$ cat src/rtl/warmboot_pkg.sv
// Shared types and constants for the warm-boot control stage.
package warmboot_pkg;
  typedef enum logic [2:0] {IDLE, HELD, CONFIRM, ARM, BOOT} state_t;
  typedef logic [1:0] image_t;
  localparam int NUM_IMAGES = 4;
endpackage

$ cat src/rtl/btn_debounce.sv
// Button synchronizer and debouncer: active-low raw input in, debounced
// pressed level and a one-cycle press pulse out.
module btn_debounce #(
  parameter int LOG2DEBOUNCE = 16
) (
  input  logic clk,
  input  logic rst,
  input  logic btn_n,
  output logic pressed,
  output logic press
);
  logic sync0_n, sync1_n, db_n;
  logic [LOG2DEBOUNCE-1:0] cnt;

  always_ff @(posedge clk or posedge rst) begin
    if (rst) begin
      sync0_n <= 1'b1;
      sync1_n <= 1'b1;
      db_n    <= 1'b1;
      cnt     <= '0;
      press   <= 1'b0;
    end else begin
      sync0_n <= btn_n;
      sync1_n <= sync0_n;
      press   <= 1'b0;
      // any cycle agreeing with the current level restarts the window
      if (sync1_n != db_n) begin
        if (cnt == '1) begin
          db_n  <= sync1_n;
          cnt   <= '0;
          press <= ~sync1_n;
        end else begin
          cnt <= cnt + 1'b1;
        end
      end else begin
        cnt <= '0;
      end
    end
  end

  assign pressed = ~db_n;
endmodule

$ cat src/rtl/warmboot_ctrl.sv
// Warm-boot sequencer in front of SB_WARMBOOT. Optional confirm step for
// long presses is enabled with `define WARMBOOT_CONFIRM_EN.
module warmboot_ctrl
  import warmboot_pkg::*;
#(
  parameter int LOG2DEBOUNCE      = 16,
  parameter int LONG_PRESS_CYCLES = 12000000,
  parameter int SETUP_CYCLES      = 4,
  parameter int LOG2CONFIRM       = 24
) (
  input  logic       clk,
  input  logic       rst,
  input  logic       btn_n,
  input  logic       req,
  input  logic [1:0] req_image,
  output logic       boot,
  output logic       s1,
  output logic       s0,
  output logic [1:0] image_sel,
  output logic       busy
);
  localparam int HW = $clog2(LONG_PRESS_CYCLES + 1);
  localparam int SW = $clog2(SETUP_CYCLES + 1);

  if (LONG_PRESS_CYCLES < 1 || SETUP_CYCLES < 1 || LOG2CONFIRM < 1) begin : g_bad_param
    $error("warmboot_ctrl: LONG_PRESS_CYCLES, SETUP_CYCLES and LOG2CONFIRM must be >= 1");
  end

  state_t         state, state_nx;
  image_t         target, target_nx, image_nx;
  logic [HW-1:0]  hold_cnt;
  logic [SW-1:0]  setup_cnt;
  logic           pressed, press, hold_long, active_nx;

  btn_debounce #(.LOG2DEBOUNCE(LOG2DEBOUNCE)) u_db (
    .clk(clk), .rst(rst), .btn_n(btn_n), .pressed(pressed), .press(press)
  );

  assign hold_long = (hold_cnt == HW'(LONG_PRESS_CYCLES));

`ifdef WARMBOOT_CONFIRM_EN
  logic [LOG2CONFIRM-1:0] conf_cnt;
  logic press2, conf_expired, conf_ok;
  // any press seen here necessarily follows a release of the arming press
  assign conf_expired = (conf_cnt == '1);
  assign conf_ok      = press2 && (!pressed || hold_long);

  always_ff @(posedge clk or posedge rst) begin
    if (rst) begin
      conf_cnt <= '0;
      press2   <= 1'b0;
    end else if (state != CONFIRM) begin
      conf_cnt <= '0;
      press2   <= 1'b0;
    end else begin
      conf_cnt <= conf_cnt + 1'b1;
      if (press) press2 <= 1'b1;
    end
  end
`endif

  always_comb begin
    state_nx  = state;
    target_nx = target;
    image_nx  = image_sel;
    case (state)
      IDLE: begin
        if (req) begin
          target_nx = req_image;
          state_nx  = ARM;
        end else if (press) begin
          state_nx = HELD;
        end
      end
      HELD: begin
        if (req) begin
          target_nx = req_image;
          state_nx  = ARM;
        end else if (hold_long) begin
          target_nx = image_sel;
`ifdef WARMBOOT_CONFIRM_EN
          state_nx  = CONFIRM;
`else
          state_nx  = ARM;
`endif
        end else if (!pressed) begin
          image_nx = image_t'((int'(image_sel) + 1) % NUM_IMAGES);
          state_nx = IDLE;
        end
      end
`ifdef WARMBOOT_CONFIRM_EN
      CONFIRM: begin
        if (req) begin
          target_nx = req_image;
          state_nx  = ARM;
        end else if (conf_ok) begin
          state_nx = ARM;
        end else if (conf_expired) begin
          state_nx = IDLE;
        end
      end
`endif
      ARM:     if (setup_cnt == SW'(SETUP_CYCLES - 1)) state_nx = BOOT;
      BOOT:    state_nx = BOOT;
      default: state_nx = IDLE;
    endcase
  end

  assign active_nx = (state_nx == ARM) || (state_nx == BOOT);

  // outputs are registered from next-state so they line up with the state
  always_ff @(posedge clk or posedge rst) begin
    if (rst) begin
      state     <= IDLE;
      target    <= '0;
      image_sel <= '0;
      hold_cnt  <= '0;
      setup_cnt <= '0;
      boot      <= 1'b0;
      s1        <= 1'b0;
      s0        <= 1'b0;
      busy      <= 1'b0;
    end else begin
      state     <= state_nx;
      target    <= target_nx;
      image_sel <= image_nx;
      if (press)                       hold_cnt <= '0;
      else if (pressed && !hold_long)  hold_cnt <= hold_cnt + 1'b1;
      setup_cnt <= (state == ARM) ? setup_cnt + 1'b1 : '0;
      boot      <= (state_nx == BOOT);
      busy      <= active_nx;
      s1        <= active_nx & target_nx[1];
      s0        <= active_nx & target_nx[0];
    end
  end
endmodule

$ cat config.mk
export PLATFORM = ihp-sg13g2
export DESIGN_NAME = warmboot_ctrl
export DESIGN_NICKNAME = d
export VERILOG_FILES = /design/src/rtl/warmboot_pkg.sv /design/src/rtl/btn_debounce.sv /design/src/rtl/warmboot_ctrl.sv
export SDC_FILE = /design/constraint.sdc
export NUM_CORES = 1
export LEC_CHECK = 0
export BUFFER_PORTS_ARGS = -buffer_cell sg13g2_buf_4
export CELL_PAD_IN_SITES_DETAIL_PLACEMENT = 1
export CELL_PAD_IN_SITES_GLOBAL_PLACEMENT = 1
export CORE_MARGIN = 24
export CORE_UTILIZATION = 45
export DETAILED_ROUTE_END_ITERATION = 16
export HOLD_SLACK_MARGIN = 0.15
export MAX_ROUTING_LAYER = Metal4
export PLACE_DENSITY = 0.75
export SYNTH_ARGS = -nofsm -noshare
export SYNTH_HDL_FRONTEND = slang
export SYNTH_HIERARCHICAL = 1
export SYNTH_SLANG_ARGS = --single-unit
$ cat constraint.sdc
create_clock -name clk -period 1.3 [get_ports clk]
set_input_delay 0.13 -clock clk [delete_from_list [all_inputs] [get_ports clk]]
set_output_delay 0.13 -clock clk [all_outputs]
set_load 0.1 [all_outputs]
$ cat ihp-sg13g2_excerpts/config.mk
# Some lines of ihp-sg13g2/config.mk
# A value set with ?= is a default, which the design's own settings replace.
export DONT_USE_CELLS += \
sg13g2_lgcp_1 \
sg13g2_sighold \
sg13g2_slgcp_1 \
sg13g2_dfrbp_2
export CORE_MARGIN ?= 17.5
export PLACE_DENSITY ?= 0.65
export MIN_ROUTING_LAYER    ?= Metal2
export MAX_ROUTING_LAYER    ?= Metal5
$ cat ihp-sg13g2_excerpts/tech.lef
# Some lines of ihp-sg13g2/lef/sg13g2_tech.lef
LAYER Metal2
  TYPE ROUTING ;
  DIRECTION VERTICAL ;
  PITCH 0.48 ;
  WIDTH 0.20 ;
END Metal2
LAYER Metal3
  TYPE ROUTING ;
  DIRECTION HORIZONTAL ;
  PITCH 0.42 ;
  WIDTH 0.20 ;
END Metal3
LAYER Metal4
  TYPE ROUTING ;
  DIRECTION VERTICAL ;
  PITCH 0.48 ;
  WIDTH 0.20 ;
END Metal4
LAYER Metal5
  TYPE ROUTING ;
  DIRECTION HORIZONTAL ;
  PITCH 0.42 ;
  WIDTH 0.20 ;
END Metal5
# Some lines of ihp-sg13g2/lef/sg13g2_stdcell.lef
SITE CoreSite
  CLASS CORE ;
  SIZE 0.48 BY 3.78 ;
END CoreSite
$ cat ihp-sg13g2_excerpts/setRC.tcl
# Some lines of ihp-sg13g2/setRC.tcl
# Resistance in kohm and capacitance in pF, per um of wire. Final timing uses extracted values instead.
set_layer_rc -layer Metal2 -resistance 2.53519E-03 -capacitance 1.69121E-04
set_layer_rc -layer Metal3 -resistance 1.54329E-03 -capacitance 1.82832E-04
set_layer_rc -layer Metal4 -resistance 6.31424E-04 -capacitance 1.66454E-04
set_layer_rc -layer Metal5 -resistance 6.84051E-04 -capacitance 8.57431E-05
set_wire_rc -signal -resistance 2.07259E-03 -capacitance 1.73072E-04
set_wire_rc -clock -resistance 2.48603E-03 -capacitance 1.44812E-04
$ cat ihp-sg13g2_excerpts/cells.lib
/* An excerpt, not the whole library; the values are those that the flow read. It holds, for a
   selection of cell families, the type with the most instances after synthesis (run 1). Some cells
   of the worst setup path after layout (run 1) are included. Delay tables are given for some arcs
   of that path, cut to the rows and columns near its slews and loads. Other cells, attributes and
   tables are omitted. */
/* ihp-sg13g2/lib/sg13g2_stdcell_typ_1p20V_25C.lib */
library (sg13g2_stdcell_typ_1p20V_25C) {
  delay_model : table_lookup;
  capacitive_load_unit (1,pf);
  leakage_power_unit : "1pW";
  time_unit : "1ns";
  voltage_unit : "1V";
  input_threshold_pct_fall : 50;
  input_threshold_pct_rise : 50;
  nom_temperature : 25;
  nom_voltage : 1.2;
  output_threshold_pct_fall : 50;
  output_threshold_pct_rise : 50;
  slew_lower_threshold_pct_fall : 20;
  slew_lower_threshold_pct_rise : 20;
  slew_upper_threshold_pct_fall : 80;
  slew_upper_threshold_pct_rise : 80;
  operating_conditions (sg13g2_stdcell_typ_1p20V_25C) {
    process : 1;
    temperature : 25;
    voltage : 1.2;
  }
  lu_table_template (TIMING_DELAY_7x7ds1) {
    variable_1 : input_net_transition;
    variable_2 : total_output_net_capacitance;
  }
  cell (sg13g2_a21oi_1) {
    area : 9.072;
    pin (Y) {
      direction : "output";
      function : "!((A1*A2)+B1)";
      timing () {
        related_pin : "A1";
        timing_sense : negative_unate;
        timing_type : combinational;
        cell_rise (TIMING_DELAY_7x7ds1) {
          index_1 ("0.0186, 0.0966");
          index_2 ("0.001, 0.0234, 0.039");
          values ( \
            "0.0469102, 0.178703, 0.268736", \
            "0.0726478, 0.211162, 0.301619" \
          );
        }
      }
    }
    pin (A1) {
      direction : "input";
      capacitance : 0.00301392;
      rise_capacitance : 0.00298592;
      fall_capacitance : 0.00304192;
    }
    pin (A2) {
      direction : "input";
      capacitance : 0.00304949;
      rise_capacitance : 0.00309582;
      fall_capacitance : 0.00300316;
    }
    pin (B1) {
      direction : "input";
      capacitance : 0.00287829;
      rise_capacitance : 0.0029488;
      fall_capacitance : 0.00280779;
    }
  }
  cell (sg13g2_buf_1) {
    area : 7.2576;
    pin (X) {
      direction : "output";
      function : "A";
      timing () {
        related_pin : "A";
        timing_sense : positive_unate;
        timing_type : combinational;
        cell_fall (TIMING_DELAY_7x7ds1) {
          index_1 ("0.0186, 0.0966, 0.174");
          index_2 ("0.001, 0.0234, 0.039");
          values ( \
            "0.0526983, 0.107891, 0.142774", \
            "0.0854813, 0.142136, 0.177085", \
            "0.105421, 0.163464, 0.198522" \
          );
        }
      }
    }
    pin (A) {
      direction : "input";
      capacitance : 0.00226339;
      rise_capacitance : 0.00229273;
      fall_capacitance : 0.00223405;
    }
  }
  cell (sg13g2_dfrbpq_1) {
    area : 48.9888;
    cell_leakage_power : 510.516;
    pin (Q) {
      direction : "output";
      function : "IQ";
    }
    pin (CLK) {
      direction : "input";
      capacitance : 0.00276968;
      rise_capacitance : 0.00296935;
      fall_capacitance : 0.00253673;
    }
    pin (D) {
      direction : "input";
      capacitance : 0.00141962;
      rise_capacitance : 0.00140953;
      fall_capacitance : 0.00142972;
    }
    pin (RESET_B) {
      direction : "input";
      capacitance : 0.00508666;
      rise_capacitance : 0.00509659;
      fall_capacitance : 0.00507838;
    }
    ff (IQ,IQN) {
      clear : "RESET_B'";
      clocked_on : "CLK";
      next_state : "D";
    }
  }
  cell (sg13g2_nand2_1) {
    area : 7.2576;
    cell_leakage_power : 81.2456;
    pin (Y) {
      direction : "output";
      function : "!(A*B)";
    }
    pin (A) {
      direction : "input";
      capacitance : 0.00288593;
      rise_capacitance : 0.00292764;
      fall_capacitance : 0.00284422;
    }
    pin (B) {
      direction : "input";
      capacitance : 0.00297812;
      rise_capacitance : 0.00309603;
      fall_capacitance : 0.0028602;
    }
  }
  cell (sg13g2_nand4_1) {
    area : 10.8864;
    pin (Y) {
      direction : "output";
      function : "!(A*B*C*D)";
      timing () {
        related_pin : "A";
        timing_sense : negative_unate;
        timing_type : combinational;
        cell_fall (TIMING_DELAY_7x7ds1) {
          index_1 ("0.0966, 0.174, 0.3294");
          index_2 ("0.001, 0.0234");
          values ( \
            "0.0832838, 0.269501", \
            "0.101703, 0.302745", \
            "0.128065, 0.362824" \
          );
        }
      }
    }
    pin (A) {
      direction : "input";
      capacitance : 0.00287103;
      rise_capacitance : 0.00290247;
      fall_capacitance : 0.00283958;
    }
    pin (B) {
      direction : "input";
      capacitance : 0.00301034;
      rise_capacitance : 0.00310698;
      fall_capacitance : 0.00291369;
    }
    pin (C) {
      direction : "input";
      capacitance : 0.00302907;
      rise_capacitance : 0.00313842;
      fall_capacitance : 0.00291972;
    }
    pin (D) {
      direction : "input";
      capacitance : 0.00299934;
      rise_capacitance : 0.00312127;
      fall_capacitance : 0.00287742;
    }
  }
  cell (sg13g2_nor2_1) {
    area : 7.2576;
    cell_leakage_power : 82.9235;
    pin (Y) {
      direction : "output";
      function : "!(A+B)";
    }
    pin (A) {
      direction : "input";
      capacitance : 0.00304068;
      rise_capacitance : 0.00301218;
      fall_capacitance : 0.00306918;
    }
    pin (B) {
      direction : "input";
      capacitance : 0.00291906;
      rise_capacitance : 0.00299277;
      fall_capacitance : 0.00284534;
    }
  }
  cell (sg13g2_nor4_2) {
    area : 21.7728;
    pin (Y) {
      direction : "output";
      function : "!(A+B+C+D)";
      timing () {
        related_pin : "A";
        timing_sense : negative_unate;
        timing_type : combinational;
        cell_rise (TIMING_DELAY_7x7ds1) {
          index_1 ("0.0186, 0.0966");
          index_2 ("0.001, 0.0468");
          values ( \
            "0.111204, 0.386114", \
            "0.13666, 0.41212" \
          );
        }
      }
    }
    pin (A) {
      direction : "input";
      capacitance : 0.00575888;
      rise_capacitance : 0.00569235;
      fall_capacitance : 0.0058254;
    }
    pin (B) {
      direction : "input";
      capacitance : 0.00571716;
      rise_capacitance : 0.00569981;
      fall_capacitance : 0.0057345;
    }
    pin (C) {
      direction : "input";
      capacitance : 0.00567206;
      rise_capacitance : 0.00570015;
      fall_capacitance : 0.00564397;
    }
    pin (D) {
      direction : "input";
      capacitance : 0.00553397;
      rise_capacitance : 0.00571868;
      fall_capacitance : 0.00534926;
    }
  }
}
* Cells and area after synthesis (run 1), for the excerpt's cell types
** Instances and area
- dfrbpq_1 :: count 57, area of all instances 2792.4 µm²
- nor2_1 :: count 51, area of all instances 370.1 µm²
- nand2_1 :: count 24, area of all instances 174.2 µm²
- nand4_1 :: count 13, area of all instances 141.5 µm²
- a21oi_1 :: count 12, area of all instances 108.9 µm²
- buf_1 :: count 6, area of all instances 43.5 µm²
- nor4_2 :: count 3, area of all instances 65.3 µm²
- other types (21) :: count 121, area of all instances 1422.5 µm²
- all cells :: count 287, area of all instances 5118.4 µm²

* Cell delays on the worst setup path of the routed design (run 1)
Loads are pin plus wire capacitance. Wire resistance can move a delay away from a plain table lookup.
** Start of the path
- Kind :: register to register
- Clock arrival at the launching flip-flop :: 0.3313 ns
** Arc by arc
- dfrbpq_1 :: arc CLK to Q, edge in and out rise to fall, input wire delay 0.0000 ns, input transition 0.0331 ns, output load 0.0200 pF, cell delay 0.2077 ns, arrival at the output 0.5391 ns
- or4_1 :: arc A to X, edge in and out fall to fall, input wire delay 0.0001 ns, input transition 0.0691 ns, output load 0.0081 pF, cell delay 0.2309 ns, arrival at the output 0.7702 ns
- nor4_2 :: arc A to Y, edge in and out fall to rise, input wire delay 0.0001 ns, input transition 0.0565 ns, output load 0.0083 pF, cell delay 0.1674 ns, arrival at the output 0.9377 ns
- nand4_1 :: arc A to Y, edge in and out rise to fall, input wire delay 0.0000 ns, input transition 0.1397 ns, output load 0.0059 pF, cell delay 0.1358 ns, arrival at the output 1.0735 ns
- buf_1 :: arc A to X, edge in and out fall to fall, input wire delay 0.0001 ns, input transition 0.1142 ns, output load 0.0283 pF, cell delay 0.1576 ns, arrival at the output 1.2312 ns
- a21o_1 :: arc A2 to X, edge in and out fall to fall, input wire delay 0.0004 ns, input transition 0.0940 ns, output load 0.0044 pF, cell delay 0.1405 ns, arrival at the output 1.3721 ns
- a21oi_1 :: arc A1 to Y, edge in and out fall to rise, input wire delay 0.0000 ns, input transition 0.0312 ns, output load 0.0038 pF, cell delay 0.0676 ns, arrival at the output 1.4398 ns
** At the end point
- Arrival :: 1.4398 ns
- Data required time :: 1.5049 ns
- Slack :: 0.0651 ns

==> impl_metrics.json, run 1 <==
{
  "pre_cts_ws_ns": 0.04295,
  "required_ns": 1.50,
  "final_common_cell": "dfrbpq_1",
  "first_pass_iters": 4,
  "synth-seq-area-share_pct": 54.56,
  "grt.total_usage_pct": 7.264,
  "synth.ff_latch_count": 57,
  "swShare_pct": 15.07,
  "min_period_over_period_pct": 95.00,
  "p_leak_nw": 306.6,
  "worst_pin_slew_ns": 0.2572,
  "hold_viol": 0,
  "slew_headroom_pct": 89.74,
  "synthMuxAreaShare_pct": 2.162,
  "synth-xor-area-share_pct": 11.06,
  "drv_fanout": 1,
  "start_kind": "flop",
  "grt_pass1_wl_mm": 14.13,
  "portBuffers": 11,
  "max_stage_delay_ns": 0.23,
  "drt_iter0_drc": 114,
  "whs_path_depth": 0,
  "place.gp.congestion": 0.5884,
  "syn_area_per_cell_um2": 17.83,
  "overflow": 0,
  "crit_buf_inv": 1,
  "dr_wl_metal3_mm": 3.351,
  "pwr-share-seq_pct": 59.0,
  "intPower_mw": 3.394,
  "synth_nets": 293,
  "synth_area_um2": 5118,
  "min_period_ns": 1.235,
  "diodes": 0,
  "vias_per_cell": 6.026,
  "yosysWarnings": 4,
  "rows": 27,
  "status": "finished with violations",
  "clockBufferDepth": 2,
  "core_area_um2": 10880,
  "cp_top_family": "simple AND/OR/NAND/NOR gates",
  "area_growth_syn_to_layout_pct": 17.05,
  "wl_metal2_mm": 4.885,
  "synth_cell_types": 28,
  "violations": "max-fanout violations",
  "n_tap_cell": 0,
  "dp_hpwl_mm": 5.891,
  "start_util_pct": 47.06,
  "synthFlopType": "dfrbpq_1",
  "max_freq_mhz": 809.8,
  "criticalPathCategory": "flop to flop",
  "final_cells": 350,
  "drive_gt1_share_pct": 13.14,
  "die_area_um2": 23920,
  "antenna_found_initial": 0,
  "htreeDepth": 4,
  "cts_setup_buffers": 0,
  "cp_slowest_cell": "or4_1",
  "power_frac_clock_pct": 39.2,
  "clk_latency_ns": 0.33,
  "crit_cells": 6,
  "wirelength_mm": 8.305,
  "synth_simple_gate_area_share_pct": 24.88,
  "drv_slew": 0,
  "dp.cells": 312,
  "power_density_nw_per_um2": 667.1,
  "peakVddDrop_v": 0.003864,
  "final_core_util_pct": 55.09,
  "root_buffer": "buf_4",
  "dieHeight_um": 154.7,
  "ant_nets": 0,
  "dieWidth_um": 154.7,
  "clk_pin_slew_ns": 0.03,
  "skew_ns": 0.01043,
  "io_pins": 12,
  "p_sw_uw": 602.4,
  "clkSinkCount": 57,
  "postSynthCellCount": 287,
  "min_path_type": "flop to flop",
  "fin_ws_ns": 0.06506,
  "p_comb_share_pct": 1.7,
  "grt_max_degree": 17,
  "grt_pass1_vias": 2298,
  "wl_per_cell_um": 23.73,
  "synth_comb_area_leader": "simple AND/OR/NAND/NOR gates",
  "drc_errors": 0,
  "worstPathCellList": "or4_1 -> nor4_2 -> nand4_1 -> buf_1 -> a21o_1 -> a21oi_1",
  "synth_compound_area_share_pct": 4.254,
  "nNetsFinal": 343,
  "vias": 2109,
  "finalSetupViolCount": 0,
  "cts_buffers": 17,
  "wl_metal4_um": 68,
  "finalPower_mw": 3.997,
  "cts_tree": "built",
  "r2r_cells": 6,
  "cap_violations": 0,
  "timing.setup.tns_ns": 0,
  "end_kind": "flop",
  "cp.arrival_ns": 1.44,
  "cp_max_fo": 7,
  "final_cell_mix": "55 x dfrbpq_1, 51 x nor2_1, 26 x buf_1, 24 x nand2_1, 22 x xnor2_1"
}
worst reg2reg max path, delay by kind of cell (launching register included):
| kind | cells | stage delay, ns |
|---|---|---|
| buf+inv | 1 | 0.16 |
| compound gates | 2 | 0.21 |
| flops | 1 | 0.21 |
| simple gates | 3 | 0.54 |
layer usage:
metal	part of all wire [%]	global-route usage (%)	vias up
Metal5	0	-	-
Metal4	0.82	0	0
Metal3	40	7.410	16
Metal2	59	14.34	957
Metal1	-	-	1136
through the flow:
step,area [µm²],hold WS [ns]
after global routing,5991,0.2033
after global placement,5385,0.1856
after CTS,5971,0.1965
after detailed placement,5385,0.1853
after floorplan,5120,0.1808
final,5991,0.1960
area by class of cell:
type                            instances  area, µm²
Fill cell                             690       4884
Sequential cell                        57       2796
Multi-Input combinational cell        208       2183
Timing Repair Buffer                   40      453.6
Clock buffer                           25      450.0
Inverter                               13      70.76
Clock inverter                          7      38.10
power groups by stage:
stage | sequential, mW | combinational [mW] | clock [mW]
6_report | 2.36 | 0.0697 | 1.57
2_1_floorplan | 2.38 | 0.0308 | 0
3_5_place_dp | 2.38 | 0.0611 | 0
4_1_cts | 2.36 | 0.0707 | 1.59
3_3_place_gp | 2.38 | 0.0590 | 0
5_1_grt | 2.36 | 0.0775 | 1.69
what timing repair did:
| action | CTS | global route |
|---|---|---|
| gates resized for setup | 0 | 6 |
| endpoints found under the setup margin | 0 | 12 |
| endpoints found under the hold margin | 9 | 0 |
| hold buffers | 6 | 0 |
sequential cells by signal, summed over array words and instances (netlist names), 2 cells and up:
register   count
target         2
setup_cnt      3
u_db/cnt      16
image_sel      2
state          2
hold_cnt      24
cells in the mapped netlist (2+ instances only):
| library cell | number | area share [%] |
|---|---|---|
| a21oi_1 | 12 | 2.1 |
| and4_1 | 2 | 0.57 |
| buf_1 | 6 | 0.85 |
| buf_4 | 3 | 0.85 |
| dfrbpq_1 | 57 | 55 |
| inv_1 | 13 | 1.4 |
| mux2_1 | 5 | 1.8 |
| nand2_1 | 24 | 3.4 |
| nand3_1 | 19 | 3.4 |
| nand4_1 | 13 | 2.8 |
| nor2_1 | 51 | 7.2 |
| nor2b_1 | 3 | 0.53 |
| nor3_1 | 4 | 0.71 |
| nor3_2 | 4 | 1.3 |
| nor4_1 | 5 | 1.1 |
| nor4_2 | 3 | 1.3 |
| o21ai_1 | 9 | 1.6 |
| or2_1 | 3 | 0.53 |
| or3_1 | 4 | 0.99 |
| or4_1 | 2 | 0.57 |
| xnor2_1 | 22 | 6.2 |
| xor2_1 | 17 | 4.8 |
cells by family after synthesis:
family | after synthesis
AND/OR/NAND/NOR | 140
flip-flops | 57
XOR/XNOR | 39
AO/OA/AOI/OAI | 23
buffers and inverters | 22
multiplexers | 6
final timing paths:
check	startpoint	endpoint	slack, ns
hold / removal	u_db/sync0_n	u_db/sync1_n	0.20
hold reg to reg	u_db/sync0_n	u_db/sync1_n	0.20
min in group asynchronous	rst	u_db/press	0.50
setup / recovery	hold_cnt[0]	hold_cnt[0]	0.07
setup reg to reg	hold_cnt[0]	hold_cnt[0]	0.07
max in group asynchronous	rst	setup_cnt[1]	0.43
Power figures use the tool's default switching activity.
==> run 2, diff against run 1 <==
CORE_UTILIZATION = 49   (was 45)
PLACE_DENSITY = 0.77   (was 0.75)
clock period = 1.36 ns   (was 1.3 ns; I/O delays follow)
==> run 2 against run 1 <==
  * Critical path type unchanged
  * Cell count is 2.9% lower
  * Critical path depth decreased by 1
  * Maximum frequency shrank 1.8%
  * Utilization rose by 3.3 points
  * Register-to-register slack improved by 0.04 ns
  * The run still ends with max-fanout violations unresolved
  * Critical endpoint is now target[1]
  * Via count up 1.0%
  * Worst setup slack improved by 0.038 ns
  * Die area shrank 5.7%
  * Clock skew shrank 0.0067 ns
  * First-iteration DRC count is 36% lower
==> impl_metrics.json, run 2 (synthesis gave the netlist of run 1 again) <==
{
  "final_common_cell": "dfrbpq_1",
  "io_pins": 12,
  "dr_wl_metal3_mm": 3.593,
  "wl_per_cell_um": 23.85,
  "drv_slew": 0,
  "drv_fanout": 1,
  "clk_latency_ns": 0.34,
  "min_period_over_period_pct": 92.45,
  "peakVddDrop_v": 0.006190,
  "cts_tree": "built",
  "start_kind": "flop",
  "vias_per_cell": 6.265,
  "grt_max_degree": 17,
  "cp_max_fo": 4,
  "reg.largest.list": "hold_cnt (24), u_db/cnt (16), setup_cnt (3)",
  "grt_pass1_vias": 2274,
  "grt_busiest_layer": "Metal2",
  "core_area_um2": 10000,
  "drt_iter0_drc": 73,
  "fin_ws_ns": 0.1027,
  "skew_ns": 0.003714,
  "finalSetupViolCount": 0,
  "criticalPathCategory": "flop to flop",
  "pre_cts_ws_ns": 0.1296,
  "timing.setup.tns_ns": 0,
  "p_leak_nw": 260.0,
  "dp_hpwl_mm": 5.895,
  "nNetsFinal": 341,
  "violations": "max-fanout violations",
  "portBuffers": 11,
  "area_growth_syn_to_layout_pct": 14.18,
  "ant_nets": 0,
  "vias": 2130,
  "antenna_found_initial": 0,
  "die_area_um2": 22560,
  "rsz0062_at_grt": "no",
  "drive_gt1_share_pct": 10.59,
  "final_core_util_pct": 58.44,
  "wl_metal2_mm": 4.461,
  "dieHeight_um": 150.2,
  "grt.total_usage_pct": 7.573,
  "clkSinkCount": 57,
  "cts_buffers": 17,
  "clk_pin_slew_ns": 0.03,
  "largest_register_ffs": 24,
  "root_buffer": "buf_4",
  "final_cells": 340,
  "wirelength_mm": 8.108,
  "required_ns": 1.58,
  "metal2_usage_pct": 14.22,
  "power_density_nw_per_um2": 637.0,
  "grt_pass1_wl_mm": 13.59,
  "cp.arrival_ns": 1.47,
  "end_kind": "flop",
  "max_freq_mhz": 795.4,
  "hold_viol": 0,
  "min_path_type": "primary input to async pin",
  "wl_metal4_um": 52,
  "first_pass_iters": 4,
  "status": "finished with violations",
  "place.gp.congestion": 0.5646,
  "metal3_usage_pct": 8.283,
  "rows": 26,
  "min_period_ns": 1.257,
  "final_cell_mix": "57 x dfrbpq_1, 51 x nor2_1, 24 x nand2_1, 24 x buf_1, 22 x xnor2_1",
  "htreeDepth": 4,
  "drc_errors": 0,
  "worst_pin_slew_ns": 0.3155,
  "diodes": 0,
  "start_util_pct": 51.18,
  "cap_violations": 0,
  "dieWidth_um": 150.2,
  "grt_use_metal4_pct": 0,
  "largest-register": "hold_cnt",
  "dp.cells": 313,
  "clockBufferDepth": 2,
  "n_tap_cell": 0,
  "overflow": 0,
  "slew_headroom_pct": 87.42
}
## run 2: cell count changes in the layout (fill, tap and decap cells not counted), sizes merged
| cell | before | now |
|---|---|---|
| buf | 59 | 52 |
| dlygate4sd3 | 6 | 3 |
## run 2: final cells by class
| type | instances | area (µm²) |
|---|---|---|
| clock buffer | 17 | 391.9 |
| timing repair buffer | 38 | 382.8 |
| sequential | 57 | 2792 |
| fill | 629 | 4157 |
| multi-input combinational | 208 | 2168 |
| inverter | 13 | 70.76 |
| clock inverter | 7 | 38.10 |
## run 2: layer usage
| layer | part of all wire (%) | up-vias |
|---|---|---|
| Metal5 | 0 | - |
| Metal4 | 0.64 | 0 |
| Metal3 | 44 | 16 |
| Metal2 | 55 | 994 |
| Metal1 | - | 1120 |
## run 2: worst paths after layout
path	startpoint	to	slack, ns	depth (start not counted)
min in group clk	req	state[1]	0.16	4
max	hold_cnt[1]	target[1]	0.10	5
max reg2reg	hold_cnt[1]	target[1]	0.10	5
min	rst	u_db/cnt[2]	0.15	2
min reg2reg	u_db/sync0_n	u_db/sync1_n	0.19	0
max in group asynchronous	rst	target[1]	0.87	3
## run 2: through the flow
step                      total power [mW]  instance area [µm²]  hold slack, ns
after global placement               2.330                 5365          0.1850
after detailed placement             2.333                 5365          0.1866
after floorplan                      2.305                 5118          0.1836
final                                3.723                 5844          0.1536
after CTS                            3.750                 5844          0.1517
after global routing                 3.845                 5844          0.1532
## run 2: timing repair
item                      CTS  global route
setup buffers               0             0
hold endpoints to repair    4             0
hold buffers                3             0
resized for setup           0             0
## run 2: worst max-delay path: stages (launching register included)
cell and delay [ns]:
dfrbpq_1 0.21, or4_1 0.21, nor4_1 0.21, and4_1 0.24, nand2_1 0.12, mux2_1 0.15
## run 2: report_power, final
group          internal (mW)  total (mW)  switching (mW)
clock                  0.901        1.41           0.506
sequential              2.25        2.26         0.00683
combinational         0.0221      0.0592          0.0371
total                   3.17        3.72           0.550
==> run 3, diff against run 2 <==
CORE_UTILIZATION = 50   (was 49)
CTS_BUF_LIST = sg13g2_buf_8   (was default)
PLACE_DENSITY = 0.79   (was 0.77)
==> run 3 against run 2 <==
  * The run still ends with max-fanout violations unresolved
  * Via count decreased by 0.56%
  * Worst setup slack improved by 0.011 ns
  * Sequential power about the same
  * Clock-buffer cell count unchanged
  * First-iteration DRC count increased by 62%
  * Design area increased by 0.12%
  * Highest routed layer unchanged
==> impl_metrics.json, run 3 (synthesis gave the netlist of run 1 again) <==
{
  "clk_pin_slew_ns": 0.03,
  "multiInputGateArea_um2": 2168,
  "largest-register": "hold_cnt",
  "rows": 26,
  "max_freq_mhz": 802.1,
  "grt_pass1_vias": 2309,
  "drt_iter0_drc": 118,
  "cp_max_fo": 5,
  "grt.total_usage_pct": 7.745,
  "slew_headroom_pct": 87.70,
  "worstPathCellList": "or4_1 -> nor4_1 -> and4_1 -> nand2_1 -> mux2_1",
  "r2r_cells": 5,
  "cp_slowest_cell": "and4_1",
  "cts_setup_buffers": 0,
  "rsz0062_at_grt": "no",
  "die_area_um2": 22250,
  "cts_buffers": 17,
  "core_area_um2": 9907,
  "finalSetupViolCount": 0,
  "clk_latency_ns": 0.22,
  "place.gp.congestion": 0.6054,
  "io_pins": 12,
  "timing.rr.start": "hold_cnt[0]",
  "overflow": 0,
  "clkSinkCount": 57,
  "wl_metal4_um": 38,
  "final_common_cell": "dfrbpq_1",
  "n_tap_cell": 0,
  "final_cell_mix": "57 x dfrbpq_1, 51 x nor2_1, 24 x nand2_1, 23 x buf_1, 22 x xnor2_1",
  "grt_pass1_wl_mm": 13.80,
  "peakVddDrop_v": 0.004947,
  "worst_pin_slew_ns": 0.3085,
  "skew_ns": 0.004512,
  "drv_slew": 0,
  "area_growth_syn_to_layout_pct": 14.32,
  "hold_viol": 0,
  "dp_hpwl_mm": 5.967,
  "drive_gt1_share_pct": 11.21,
  "start_kind": "flop",
  "dieWidth_um": 149.2,
  "diodes": 0,
  "nNetsFinal": 340,
  "status": "finished with violations",
  "portBuffers": 11,
  "clockBufferDepth": 2,
  "max_stage_delay_ns": 0.23,
  "finalPower_mw": 3.741,
  "drv_fanout": 1,
  "ff2ff_setup_slack_ns": 0.11,
  "wirelength_mm": 8.096,
  "first_pass_iters": 4,
  "htreeDepth": 4,
  "violations": "max-fanout violations",
  "start_util_pct": 51.67,
  "fill_cells": 635,
  "grt_max_degree": 17,
  "largest_register_ffs": 24,
  "wl_per_cell_um": 23.88,
  "min_path_type": "primary input to async pin",
  "dieHeight_um": 149.2,
  "min_period_ns": 1.247,
  "cp.arrival_ns": 1.36,
  "vias_per_cell": 6.248,
  "min_period_over_period_pct": 91.67,
  "reg.largest.list": "hold_cnt (24), u_db/cnt (16), setup_cnt (3)",
  "drc_errors": 0,
  "crit_buf_inv": 0,
  "cp_top_family": "simple AND/OR/NAND/NOR gates",
  "seqCellArea_um2": 2792,
  "p_leak_nw": 251.0,
  "vias": 2118,
  "cap_violations": 0,
  "criticalPathCategory": "flop to flop",
  "ant_nets": 0,
  "antenna_found_initial": 0,
  "root_buffer": "buf_8",
  "wl_metal2_mm": 4.535,
  "timing.rr.end": "target[0]",
  "cts_tree": "built",
  "power_density_nw_per_um2": 639.3,
  "end_kind": "flop",
  "dr_wl_metal3_mm": 3.522,
  "required_ns": 1.47,
  "timing.setup.tns_ns": 0
}
-- run 3: cell types whose count changed in the layout (fill, tap and decap cells not counted), sizes merged --
cell | previous run | this run
dlygate4sd3 | 3 | 1
buf | 52 | 53
-- run 3: worst max-delay path by stage --
| stage | start | endpoint | slack [ns] | cells past startpoint |
|---|---|---|---|---|
| after floorplan | u_db/db_n | hold_cnt[23] | 0.008 | 6 |
| after global placement | hold_cnt[0] | target[0] | 0.18 | 5 |
| after detailed placement | hold_cnt[0] | target[1] | 0.14 | 5 |
| after CTS | hold_cnt[11] | hold_cnt[21] | 0.12 | 6 |
| after global routing | hold_cnt[11] | hold_cnt[23] | 0.01 | 6 |
| final | hold_cnt[0] | target[0] | 0.11 | 5 |
-- run 3: repair_timing --
item,4_1_cts,5_1_grt
hold buffers,1,0
endpoints found under the hold margin,1,0
gates resized for setup,0,0
-- run 3: through the flow --
| step | hold slack [ns] | instances | setup slack (ns) | utilization [%] | area, µm² |
|---|---|---|---|---|---|
| global placement | 0.1878 | 314 | 0.1755 | 54.47 | 5396 |
| finish | 0.1926 | 339 | 0.1133 | 59.07 | 5851 |
| detailed placement | 0.1865 | 314 | 0.1354 | 54.47 | 5396 |
| global route | 0.1762 | 339 | 0.01292 | 59.07 | 5851 |
| CTS | 0.1833 | 339 | 0.1164 | 59.07 | 5851 |
| floorplan | 0.1836 | 287 | 0.007504 | - | 5118 |
-- run 3: where the power goes --
part | internal, mW | total (mW) | switching [mW]
Clock | 0.921 | 1.42 | 0.502
Sequential | 2.25 | 2.26 | 0.00618
Combinational | 0.0223 | 0.0588 | 0.0365
-- run 3: layout make-up --
type / instances / area share [%]
timing repair buffer: 37 / 6.512
multi-input combinational: 208 / 37.05
clock buffer: 17 / 6.853
inverter: 13 / 1.209
clock inverter: 7 / 0.6512
sequential: 57 / 47.72
-- run 3: metal layers --
layer	up-vias	part of all wire, %	global-route usage (%)
Metal4	0	0.47	0
Metal5	-	0	-
Metal2	982	56	14.37
Metal1	1121	-	-
Metal3	15	44	8.601
